===== src/rtl/bcd_seg_display_if.sv =====
`default_nettype none
// ============================================================================
//  Module      : bcd_seg_display_if
//  Description : Sample bus between the FIR output stage and the BCD display
//                stage.
//                  din       - 10-bit unsigned sample
//                  din_valid - one-cycle sample strobe
//                  busy      - high while the display stage is converting
//                The master modport is the sample producer; the slave
//                modport is the display stage.
//  Revision    : 1.0 - initial release
// ============================================================================
interface bcd_seg_display_if;
    logic [9:0] din;
    logic       din_valid;
    logic       busy;

    modport master (output din, output din_valid, input busy);
    modport slave  (input din, input din_valid, output busy);
endinterface
`default_nettype wire


===== src/rtl/bcd_seg_display.sv =====
`default_nettype none
// ============================================================================
//  Module      : bcd_seg_display
//  Description : Captures a 10-bit unsigned sample on a strobe, converts it
//                to four BCD digits with a sequential shift-add-3 FSM, and
//                drives a 4-digit common-anode 7-segment display through a
//                time-multiplexed scan.
//  Ports       : clk, rst         - clock, synchronous active-high reset
//                bus (slave)      - din, din_valid in; busy out
//                bcd[15:0]        - last completed result {th, hu, te, on}
//                seg[6:0]         - segments {g..a}, active-low, registered
//                an[3:0]          - digit enables, active-low, an[0] = ones
//                dp               - decimal point, active-low, always off
//  Revision    : 1.0 - initial release
// ============================================================================
module bcd_seg_display #(
    parameter int REFRESH_DIV = 100000,
    parameter bit BLANK_LEAD  = 1'b1
) (
    input  wire logic         clk,
    input  wire logic         rst,
    bcd_seg_display_if.slave  bus,
    output logic [15:0]       bcd,
    output logic [6:0]        seg,
    output logic [3:0]        an,
    output logic              dp
);

    typedef enum logic [1:0] {
        IDLE  = 2'd0,
        SHIFT = 2'd1,
        DONE  = 2'd2
    } state_t;

    localparam int                 c_REF_W   = (REFRESH_DIV > 1) ? $clog2(REFRESH_DIV) : 1;
    localparam logic [c_REF_W-1:0] c_REF_MAX = c_REF_W'(REFRESH_DIV - 1);

    state_t              r_state;
    state_t              w_next;
    logic [9:0]          r_shreg;
    logic [15:0]         r_scratch;
    logic [3:0]          r_count;
    logic [15:0]         r_bcd;
    logic [14:0]         w_adj;
    logic [c_REF_W-1:0]  r_refresh;
    logic [1:0]          r_index;
    logic [6:0]          r_seg;
    logic [3:0]          r_an;
    logic [3:0]          w_nib;
    logic [3:0]          w_upper_zero;
    logic                w_blank;

    // ------------------------------------------------------------------
    // Conversion FSM
    // ------------------------------------------------------------------
    always_ff @(posedge clk) begin
        if (rst) r_state <= IDLE;
        else     r_state <= w_next;
    end

    always_comb begin
        w_next = r_state;
        case (r_state)
            IDLE:    if (bus.din_valid) w_next = SHIFT;
            SHIFT:   if (r_count == 4'd9) w_next = DONE;
            DONE:    w_next = IDLE;
            default: w_next = IDLE;
        endcase
    end

    assign bus.busy = (r_state != IDLE);

    // Add-3 correction for the ones, tens and hundreds nibbles. The
    // thousands nibble is at most 1 for a 10-bit input, so it never needs
    // correction and its top bit never shifts out; only its low 3 bits
    // feed the shift.
    for (genvar k = 0; k < 3; k++) begin : g_adj
        assign w_adj[4*k +: 4] = (r_scratch[4*k +: 4] >= 4'd5) ?
                                 (r_scratch[4*k +: 4] + 4'd3) : r_scratch[4*k +: 4];
    end
    assign w_adj[14:12] = r_scratch[14:12];

    always_ff @(posedge clk) begin
        if (rst) begin
            r_shreg   <= '0;
            r_scratch <= '0;
            r_count   <= '0;
            r_bcd     <= '0;
        end else begin
            case (r_state)
                IDLE: begin
                    if (bus.din_valid) begin
                        r_shreg   <= bus.din;
                        r_scratch <= '0;
                        r_count   <= '0;
                    end
                end
                SHIFT: begin
                    r_scratch <= {w_adj, r_shreg[9]};
                    r_shreg   <= {r_shreg[8:0], 1'b0};
                    r_count   <= r_count + 4'd1;
                end
                DONE: r_bcd <= r_scratch;
                default: ;
            endcase
        end
    end

    // ------------------------------------------------------------------
    // Display scan
    // ------------------------------------------------------------------
    function automatic logic [6:0] f_seg(input logic [3:0] n);
        case (n)
            4'd0:    f_seg = 7'b1000000;
            4'd1:    f_seg = 7'b1111001;
            4'd2:    f_seg = 7'b0100100;
            4'd3:    f_seg = 7'b0110000;
            4'd4:    f_seg = 7'b0011001;
            4'd5:    f_seg = 7'b0010010;
            4'd6:    f_seg = 7'b0000010;
            4'd7:    f_seg = 7'b1111000;
            4'd8:    f_seg = 7'b0000000;
            4'd9:    f_seg = 7'b0010000;
            default: f_seg = 7'b1111111;
        endcase
    endfunction

    assign w_nib = r_bcd[{r_index, 2'b00} +: 4];

    // w_upper_zero[k]: nibbles k..3 are all zero. Digit 0 is never blanked.
    always_comb begin
        w_upper_zero    = 4'b0000;
        w_upper_zero[3] = (r_bcd[15:12] == 4'd0);
        w_upper_zero[2] = w_upper_zero[3] && (r_bcd[11:8] == 4'd0);
        w_upper_zero[1] = w_upper_zero[2] && (r_bcd[7:4] == 4'd0);
    end

    assign w_blank = BLANK_LEAD && w_upper_zero[r_index];

    always_ff @(posedge clk) begin
        if (rst) begin
            r_refresh <= '0;
            r_index   <= 2'd0;
            r_an      <= 4'b1111;
            r_seg     <= 7'b1111111;
        end else begin
            if (r_refresh == c_REF_MAX) begin
                r_refresh <= '0;
                r_index   <= r_index + 2'd1;
            end else begin
                r_refresh <= r_refresh + 1'b1;
            end
            r_an  <= w_blank ? 4'b1111    : ~(4'b0001 << r_index);
            r_seg <= w_blank ? 7'b1111111 : f_seg(w_nib);
        end
    end

    assign bcd = r_bcd;
    assign seg = r_seg;
    assign an  = r_an;
    assign dp  = 1'b1;

endmodule
`default_nettype wire


===== src/flat_wrapper.sv =====
// flat-port wrapper written by rule: the top's interface ports become plain ports
module bcd_seg_display_flat 
#(
    parameter int REFRESH_DIV = 100000,
    parameter bit BLANK_LEAD  = 1'b1
)
  (clk, rst, bcd, seg, an, dp, bus_din, bus_din_valid, bus_busy);
  bcd_seg_display_if bus_i ();
  input  wire logic clk;
  input  wire logic rst;
  output logic [15:0] bcd;
  output logic [6:0] seg;
  output logic [3:0] an;
  output logic dp;
  input wire logic [$bits(bus_i.din)-1:0] bus_din;
  input wire logic [$bits(bus_i.din_valid)-1:0] bus_din_valid;
  output wire logic [$bits(bus_i.busy)-1:0] bus_busy;
  assign bus_i.din = bus_din;
  assign bus_i.din_valid = bus_din_valid;
  assign bus_busy = bus_i.busy;
  bcd_seg_display #(.REFRESH_DIV(REFRESH_DIV), .BLANK_LEAD(BLANK_LEAD)) u_core (.clk(clk), .rst(rst), .bus(bus_i), .bcd(bcd), .seg(seg), .an(an), .dp(dp));
endmodule

===== config.mk =====
export PLATFORM = asap7
export DESIGN_NAME = bcd_seg_display_flat
export DESIGN_NICKNAME = d
export VERILOG_FILES = /design/src/rtl/bcd_seg_display_if.sv /design/src/rtl/bcd_seg_display.sv /design/src/flat_wrapper.sv
export SDC_FILE = /design/constraint.sdc
export NUM_CORES = 1
export LEC_CHECK = 0
export ABC_AREA = 1
export BUFFER_PORTS_ARGS = -buffer_cell BUFx3_ASAP7_75t_R
export CORE_ASPECT_RATIO = 1.2
export CORE_MARGIN = 1
export CORE_UTILIZATION = 45
export CORNER = TC
export CTS_BUF_LIST = BUFx16f_ASAP7_75t_R
export DETAILED_ROUTE_END_ITERATION = 10
export PLACE_DENSITY_LB_ADDON = 0.1
export SYNTH_ARGS = -nofsm -noshare
export SYNTH_HDL_FRONTEND = slang
export SYNTH_SLANG_ARGS = --single-unit

===== constraint.sdc =====
# times in ps, capacitances in fF
create_clock -name clk -period 570 [get_ports clk]
set_input_delay 28.5 -clock clk [delete_from_list [all_inputs] [get_ports clk]]
set_output_delay 28.5 -clock clk [all_outputs]
set_load 0.5 [all_outputs]

==> out/results.ini, run 1 <==
[outcome]
status = complete, no violations

[cells_and_area]
diodes = 0
drive_gt1_frac = 0.243
area_growth_pct = 14.7
nets = 491

[detailed_routing]
routedWlPerCell_um = 1.61
drt-m2-wl_um = 391
drcViolationCount = 0
vias = 3582
route.m3.wl_um = 454
drt_wl_total_um = 920
m4_length_um = 48
detail_route.first_pass.iterations = 4
via_per_inst = 6.28
drtAntennaViolNets = 0
drt_first_iter_violations = 119

[yosys]
synth_async_sr_flop_share = 0
synth.most_common_cell = INVx1
netlist.area_leader.share = 0.409
synth_ff_type = DFFHQNx1
synth_cell_types = 30
seq_area_frac_synth = 0.409
synth_warnings = 1
synth_nets = 455
avgSynthCellArea_um2 = 0.126
syn-cell-area_um2 = 55.7
ys_seq_elements = 78
synth_area_leaders = DFFHQNx1 41%, NAND2x1 7.9%, INVx1 6.4%
synthTopCellsByCount = 81 x INVx1, 78 x DFFHQNx1, 50 x NAND2x1
syn_inst = 442
yosysTopAreaCell = DFFHQNx1

[critical_path]
path_max_fanout = 32
path_buf_inv = 1
worstSetupPathType = reg -> reg
startpoint_type = flop
cp.arrival_ps = 362
cp-end-kind = flop
ff2ff_path_depth = 3
critPathMaxStageDelay_ps = 120
crit_cells = 3
worstPathRequired_ps = 602
critPathSlowestCell = NAND2x1
crit_chain = INVx1 > NAND2x1 > OA211x2
critPathTopFamily = simple AND/OR/NAND/NOR gates

[grt]
grt_util_m4 = 0.0175
grt_first_pass_wirelength_um = 1530
track_usage = 0.0681
use_m2 = 0.148
grt.overflow.total = 0
grt_max_degree = 36
grt_pass1_vias = 3413
m3_usage = 0.138
top_usage_layer = M2

[sta]
setup_viol = 0
fin_skew_ps = 4.03
final.setup.tns_ps = 0
fmax_mhz = 3040
period_needed_ps = 329
timing.final.crit_share = 0.578
tightest_slew_ps = 261
relSlewSlack = 0.184
drv_slew = 0
hold_viol = 0
rsz0062_at_grt = false
setup_ws_ps = 241

[clock_network]
postCtsSetupBuffers = 0
cts.root.buffer_cell = BUFx16f
cts_htree_levels = 3
clockBufferDepth = 2
clkTransAtPathRegs_ps = 12
numCtsBuffers = 9
clock_sinks = 78
worstSkewPairLatency_ps = 48
cts_tree = built

[floorplanning]
initial_core_util = 0.464
num_rows = 44
die_x_um = 12.2
dieHeight_um = 14.2
dieArea_um2 = 172
io_pins = 42
core_um2 = 120

[run]
drv_cap = 0

[place]
dpl.hpwl_um = 676
place_ws_ps = 240
gp_congestion = 0.511
port_buffers = 40

[power]
ir_drop_mv = 2.52
p_leak_nw = 60.7
p_per_area_nw_per_um2 = 5930

[min_path]
hold_depth = 2
hold_path.class = in -> reg

==> layout make-up <==
cell class / count / area (um2)
timing repair buffer: 42 / 3.66
tap: 88 / 2.57
inverter: 86 / 3.88
sequential: 78 / 22.7
clock inverter: 5 / 0.292
multi-input combinational: 260 / 27.5
clock buffer: 10 / 3.21
fill: 648 / 56.1
tie: 1 / 0.0437
==> repair_timing <==
item	in CTS	in global routing
resized for setup	0	0
endpoints found under the setup margin	0	0
hold endpoints to repair	2	0
hold buffers	1	0
==> logic make-up (layout without fill, tap and decap cells) <==
group | Yosys count | after routing | synth area share
AND/OR/NAND/NOR | 145 | 145 | 0.257
XOR/XNOR | 9 | 9 | 0.0259
buffers and inverters | 103 | 143 | 0.0974
flip-flops | 78 | 78 | 0.409
AO/OA/AOI/OAI | 106 | 106 | 0.210
other | 1 | 1 | 0.000786
==> through the flow <==
stage          instance area (um2)  instances  utilization  hold slack [ps]  power [mW]
4_1_cts                       63.8        570        0.532             3.37       0.381
3_5_place_dp                  60.3        554        0.502             46.4       0.192
5_1_grt                       63.8        570        0.532             1.86       0.387
2_1_floorplan                 55.7        442            -             23.2       0.187
6_report                      63.8        570        0.532             5.23       0.378
3_3_place_gp                  60.3        554        0.502             46.3       0.191
==> worst paths after layout <==
kind / start / endpoint / slack (ps)
min reg2reg: u_core.r_count[2] / u_core.r_state[1] / 61
min: bus_din[0] / u_core.r_shreg[0] / 5
max: u_core.r_state[1] / u_core.bcd[15] / 241
max reg2reg: u_core.r_state[1] / u_core.bcd[15] / 241
==> where the power goes <==
part / switching (mW) / internal [mW] / leakage (nW)
Combinational: 0.00990 / 0.00818 / 38.1
Sequential: 0.00226 / 0.167 / 17.2
Clock: 0.0684 / 0.122 / 5.37
Total: 0.0805 / 0.298 / 60.7
==> routing by layer <==
layer | part of all wire | up-vias
M5 | 0.028 | 0
M4 | 0.052 | 21
M6 | 0 | 0
M2 | 0.43 | 1937
M3 | 0.49 | 108
M7 | 0 | -
M1 | - | 1516
==> cell usage in the layout, fill, tap and decap left out, types with 5 or more instances in the layout <==
cell type  instances
AO32x1            21
INVx1             83
OA211x2           20
AO22x1             5
BUFx3             41
AND2x2            18
NOR3x1             8
OR3x1              5
NOR2x1            32
AND4x1             9
NAND2x1           50
NAND3x1            6
AND3x1             9
BUFx16f           10
XOR2x2             8
AO21x1            26
AOI21x1           14
DFFHQNx1          78
OAI21x1           16
==> sequential cells by signal, indices dropped and copies added (netlist names), 4 cells and up <==
register,flops
u_core.r_shreg,10
u_core.bcd,16
u_core.seg,7
u_core.r_scratch,16
u_core.an,4
u_core.r_refresh,17
u_core.r_count,4
No activity file was read; power rests on OpenSTA's default activity.
==> run 2: changes to the inputs <==
- ABC_AREA: 1 -> 0
- clock period: 570 -> 270 ps (I/O delays scaled with it)
==> out/results.ini, run 2 <==
[outcome]
violations = negative setup slack
status = finished with violations

[place]
place_inst = 537  ; -3.1%
dpl.hpwl_um = 671  ; -0.68%
gp_congestion = 0.518  ; +1.4%
port_buffers = 40  ; unchanged
place_ws_ps = -9.70  ; -249 ps

[cells_and_area]
top_register = u_core.r_refresh
largest_register_ff_count = 17  ; unchanged
area_growth_pct = 18.5
fin_util = 0.541  ; +0.00895
final_common_cell = DFFHQNx1
layoutNonFillerInstCount = 556  ; -2.5%
nets = 477  ; -2.9%
final_cell_mix = 78 x DFFHQNx1, 61 x BUFx3, 55 x NAND2x1
diodes = 0  ; unchanged
drive_gt1_frac = 0.357  ; +0.114

[critical_path]
worstSetupStartpoint = u_core.r_refresh[4]
r2r_slack_ps = -7  ; -248 ps
cp-end-kind = flop
startpoint_type = flop
r2r-end = u_core.r_refresh[16]
crit_chain = OR5x1 > OR4x2 > OR4x1 > XOR2x2 > AND2x4
rr_startpoint = u_core.r_refresh[4]
critPathSlowestCell = OR4x2
cp.arrival_ps = 311  ; -51 ps
crit_end = u_core.r_refresh[16]
path_max_fanout = 6  ; -81%
ff2ff_path_depth = 5  ; +2
worstPathRequired_ps = 304  ; -299 ps
critPathMaxStageDelay_ps = 59  ; -62 ps
worstSetupPathType = reg -> reg

[yosys]
synth_nets = 428  ; -5.9%
synthTopCellsByCount = 78 x DFFHQNx1, 55 x NAND2x1, 47 x INVx1
yosys.area_share.adder = 0  ; unchanged
synth_simple_gate_area_frac = 0.236  ; -0.0212
yosysTopAreaCell = DFFHQNx1
synth_async_sr_flop_share = 0  ; unchanged
synth_cell_types = 30  ; unchanged
synth_ff_type = DFFHQNx1
ys_seq_elements = 78  ; unchanged
synth_comb_area_leader = simple AND/OR/NAND/NOR gates
syn_inst = 415  ; -6.1%
synth_warnings = 1  ; unchanged
synth.most_common_cell = DFFHQNx1
syn-cell-area_um2 = 54.2  ; -2.7%
synth_area_leaders = DFFHQNx1 42%, NAND2x1 8.9%, OA211x2 5.8%
avgSynthCellArea_um2 = 0.131  ; +3.7%
netlist.area_leader.share = 0.420  ; +0.0112
seq_area_frac_synth = 0.420  ; +0.0112
synthXorXnorAreaFrac = 0.0296  ; +0.00367
synth-compound-area-share = 0.233  ; +0.0222

[floorplanning]
core_um2 = 119  ; -1.1%
initial_core_util = 0.457  ; -0.00751
io_pins = 42  ; unchanged
dieHeight_um = 14.0  ; -1.2%
die_x_um = 12.0  ; -1.1%
dieArea_um2 = 168  ; -2.3%
num_rows = 44  ; unchanged

[clock_network]
numCtsBuffers = 9  ; unchanged
cts_tree = built
cts_htree_levels = 3  ; unchanged
cts.root.buffer_cell = BUFx16f
clock_sinks = 78  ; unchanged
worstSkewPairLatency_ps = 48  ; about the same
clkTransAtPathRegs_ps = 11  ; about the same
clockBufferDepth = 2  ; unchanged

[min_path]
hold_path.class = in -> reg

[detailed_routing]
vias = 3538  ; -1.2%
routedWlPerCell_um = 1.60  ; -0.71%
detail_route.first_pass.iterations = 3  ; -1
via_per_inst = 6.36  ; +1.3%
drt_wl_total_um = 891  ; -3.2%
drcViolationCount = 0  ; unchanged
drt_first_iter_violations = 67  ; -44%
drtAntennaViolNets = 0  ; unchanged

[sta]
drv_slew = 0  ; unchanged
fmax_mhz = 3610  ; +19%
hold_viol = 0  ; unchanged
timing.final.crit_share = 1.03  ; +0.449
fin_skew_ps = 3.76  ; -0.268 ps
setup_viol = 4  ; +4
rsz0062_at_grt = true
holdWs_ps = 1.78  ; -3.45 ps
tightest_slew_ps = 137  ; -124 ps
setup_ws_ps = -7.19  ; -248 ps
period_needed_ps = 277  ; -52.2 ps
relSlewSlack = 0.572  ; +0.388

[power]
ir_drop_mv = 5.24  ; +110%
p_leak_nw = 66.2  ; +9.1%
p_per_area_nw_per_um2 = 12200  ; +110%

[grt]
track_usage = 0.0675  ; -0.000603
grt_first_pass_wirelength_um = 1510  ; -1.4%
grt_pass1_vias = 3442  ; +0.85%
grt.overflow.total = 0  ; unchanged
grt_max_degree = 24  ; -33%

[run]
drv_cap = 0  ; unchanged

-- run 2: area by class of cell --
type                            count  area [um2]
Fill cell                         592        54.5
Multi-Input combinational cell    257        27.0
Sequential cell                    78        22.7
Timing Repair Buffer               70        6.50
Clock buffer                        9        2.89
Tap cell                           88        2.57
Inverter                           47        2.07
Clock inverter                      6       0.379
Tie cell                            1      0.0437
-- run 2: worst min-delay path by stage --
stage | from | endpoint | cells after the start
floorplan | bus_din[0] | u_core.r_shreg[0] | 1
global placement | rst | u_core.r_count[1] | 2
detailed placement | rst | u_core.r_count[1] | 2
CTS | rst | u_core.r_count[1] | 3
global route | rst | u_core.r_count[1] | 3
finish | rst | u_core.r_count[1] | 3
-- run 2: routing by layer --
layer / up-vias / track usage / share of wire / wire (um)
M1: 1510 / - / - / -
M3: 102 / 0.142 / 0.51 / 456
M4: 31 / 0.0170 / 0.044 / 39
M6: 0 / 0 / 0 / 0
M7: - / 0 / 0 / 0
M2: 1895 / 0.139 / 0.41 / 361
M5: 0 / 0.0296 / 0.037 / 33
-- run 2: cell families after synthesis --
kind of cell / Yosys count
AO/OA/AOI/OAI: 105
XOR/XNOR: 10
buffers and inverters: 79
flip-flops: 78
other: 1
AND/OR/NAND/NOR: 142
-- run 2: repair_timing --
item	in CTS	in global routing
resized for setup	0	2
pin swaps	6	11
setup buffers	0	2
hold buffers	2	0
hold endpoints to repair	2	0
setup endpoints to repair	4	12
-- run 2: where the power goes --
part	switching (mW)	total [mW]	internal [mW]
logic	0.0237	0.0478	0.0241
registers	0.00440	0.357	0.353
clock network	0.144	0.378	0.234
-- run 2: worst max-delay path: cells and delay by family (launching register included) --
kind          cells  cell delay (ps)
simple gates      4              176
xor+xnor          1               35
flops             1               52
-- run 2: per-stage QoR --
step                setup TNS [ps]  instance area [um2]  total power [mW]
finish                       -21.5                 64.2             0.783
global route                 -58.3                 64.2             0.800
CTS                          -17.6                 63.9             0.787
detailed placement           -29.8                 60.5             0.413
global placement             -13.0                 60.5             0.412
floorplan                    -92.4                 54.2             0.400
==> run 3: changes to the inputs <==
- CORE_ASPECT_RATIO: 1.2 -> 1.1
- CTS_CLUSTER_DIAMETER: not set -> 10
==> out/results.ini, run 3 (synthesis results as in run 2) <==
[sta]
setup_ws_ps = -1.73  ; +5.46 ps
relSlewSlack = 0.635  ; +0.0623
hold_viol = 0  ; unchanged
fin_skew_ps = 4.22  ; +0.455 ps
timing.final.crit_share = 1.01  ; -0.0202
fmax_mhz = 3680  ; +2.0%
rsz0062_at_grt = true
final.setup.tns_ps = -2.75  ; +18.7 ps
tightest_slew_ps = 117  ; -19.9 ps
drv_slew = 0  ; unchanged
period_needed_ps = 272  ; -5.46 ps
setup_viol = 2  ; -2

[critical_path]
ff2ff_path_depth = 6  ; +1
rr_startpoint = u_core.r_refresh[0]
path_max_fanout = 5  ; -1
worstPathRequired_ps = 303  ; about the same
critPathMaxStageDelay_ps = 53  ; -6 ps
crit_cells = 6  ; +1
critPathSlowestCell = OR5x1
critPathTopFamily = simple AND/OR/NAND/NOR gates
r2r-end = u_core.r_index[1]
cp-end-kind = flop
r2r_slack_ps = -2  ; +5 ps
startpoint_type = flop
worst_path_most_repeated_cell = OR4x1
crit_chain = OR5x1 > BUFx3 > OR4x1 > OR4x1 > XNOR2x2 > AND2x2
path_buf_inv = 1  ; +1
cp.arrival_ps = 304  ; -7 ps
worstSetupPathType = reg -> reg

[detailed_routing]
vias = 3525  ; -0.37%
drt_first_iter_violations = 89  ; +33%
drcViolationCount = 0  ; unchanged
via_per_inst = 6.37  ; +0.17%
detail_route.first_pass.iterations = 4  ; +1
drtAntennaViolNets = 0  ; unchanged
routedWlPerCell_um = 1.62  ; +0.99%
drt_wl_total_um = 895  ; +0.45%

[clock_network]
clkTransAtPathRegs_ps = 10  ; about the same
worstSkewPairLatency_ps = 48  ; about the same
ctsResizeCount = 0  ; unchanged
cts.root.buffer_cell = BUFx16f
cts_htree_levels = 3  ; unchanged
clockBufferDepth = 2  ; unchanged
clock_sinks = 78  ; unchanged
cts_tree = built
numCtsBuffers = 9  ; unchanged

[grt]
grt_pass1_vias = 3334  ; -3.1%
grt_first_pass_wirelength_um = 1480  ; -1.9%
grt_max_degree = 30  ; +25%
track_usage = 0.0689  ; +0.00140
grt.overflow.total = 0  ; unchanged

[min_path]
hold_depth = 3  ; unchanged
hold_path.class = in -> reg
min_to = u_core.r_count[1]
min_from = rst

[power]
p_leak_nw = 65.6  ; -1.0%
p_int_mw = 0.609  ; -0.29%
combPwrFrac = 0.063  ; +0.002
pwr-share-seq = 0.462  ; +0.006
clkPwrFrac = 0.475  ; -0.008
p_per_area_nw_per_um2 = 12100  ; -0.74%
swShare = 0.212  ; -0.00708
ir_drop_mv = 6.97  ; +33%
p_switching_mw = 0.164  ; -4.4%

[floorplanning]
io_pins = 42  ; unchanged
core_um2 = 118  ; -0.42%
initial_core_util = 0.458  ; +0.00192
dieHeight_um = 13.5  ; -3.7%
num_rows = 42  ; -4.5%
die_x_um = 12.5  ; +3.7%
dieArea_um2 = 168  ; about the same

[cells_and_area]
final_common_cell = DFFHQNx1
diodes = 0  ; unchanged
drive_gt1_frac = 0.354  ; -0.00289
top_register = u_core.r_refresh
nets = 479  ; +0.42%
area_growth_pct = 18.0
final_cell_mix = 78 x DFFHQNx1, 66 x BUFx3, 55 x NAND2x1
nFillCells = 618  ; +4.4%
largest_register_ff_count = 17  ; unchanged

[run]
drv_cap = 0  ; unchanged

[outcome]
violations = negative setup slack
status = finished with violations

[place]
dpl.hpwl_um = 656  ; -2.3%
place_ws_ps = -3.61  ; +6.09 ps
gp_congestion = 0.525  ; +1.3%
port_buffers = 40  ; unchanged

==> run 3: per-layer routing <==
layer,vias to the layer above,routed length [um],part of all wire,global-route usage
M1,1513,-,-,-
M4,37,56,0.063,0.0264
M3,103,434,0.48,0.134
M6,0,0,0,0
M7,-,0,0,0
M5,0,31,0.035,0.0288
M2,1872,372,0.42,0.149
==> run 3: area by class of cell <==
class,instances,area (um2),area share
multi-input combinational,257,27.0,0.422
sequential,78,22.7,0.356
timing repair buffer,72,6.50,0.102
clock buffer,9,2.89,0.0452
tap,84,2.45,0.0383
inverter,47,2.07,0.0324
clock inverter,5,0.262,0.00410
tie,1,0.0437,0.000684
==> run 3: metrics by stage <==
step	instance area [um2]	hold slack (ps)	utilization	cells	total power, mW
detailed placement	60.2	37.2	0.509	532	0.413
finish	63.9	1.53	0.541	553	0.774
floorplan	54.2	23.9	-	415	0.400
global route	63.9	2.42	0.541	553	0.794
global placement	60.2	37.0	0.509	532	0.412
CTS	63.8	2.03	0.540	552	0.779
==> run 3: how the worst max path moves through the flow <==
stage / from / endpoint / slack (ps)
floorplan: u_core.r_refresh[0] / u_core.r_refresh[16] / -27
global placement: u_core.r_refresh[4] / u_core.r_index[1] / -0.5
detailed placement: u_core.r_refresh[4] / u_core.r_index[1] / -4
CTS: u_core.r_refresh[3] / u_core.r_index[1] / -1
global route: u_core.r_refresh[4] / u_core.r_index[1] / -7
finish: u_core.r_refresh[0] / u_core.r_index[1] / -2
==> run 3: worst reg2reg max path, stage delays in order (launching register included) <==
cell	delay [ps]
DFFHQNx1	51
OR5x1	53
BUFx3	25
OR4x1	33
OR4x1	44
XNOR2x2	31
AND2x2	19
==> run 3: timing repair <==
item / in CTS / in global routing
endpoints found under the setup margin: 2 / 4
pin swaps: 3 / 7
hold endpoints to repair: 2 / 0
hold buffers: 2 / 0
setup buffers: 4 / 1
==> run 3: power by group through the flow <==
| stage | Combinational [mW] | Clock (mW) | Sequential, mW |
|---|---|---|---|
| finish | 0.0488 | 0.368 | 0.357 |
| global route | 0.0514 | 0.385 | 0.357 |
| CTS | 0.0487 | 0.372 | 0.358 |
| detailed placement | 0.0472 | 0 | 0.365 |
| global placement | 0.0472 | 0 | 0.365 |
| floorplan | 0.0343 | 0 | 0.366 |
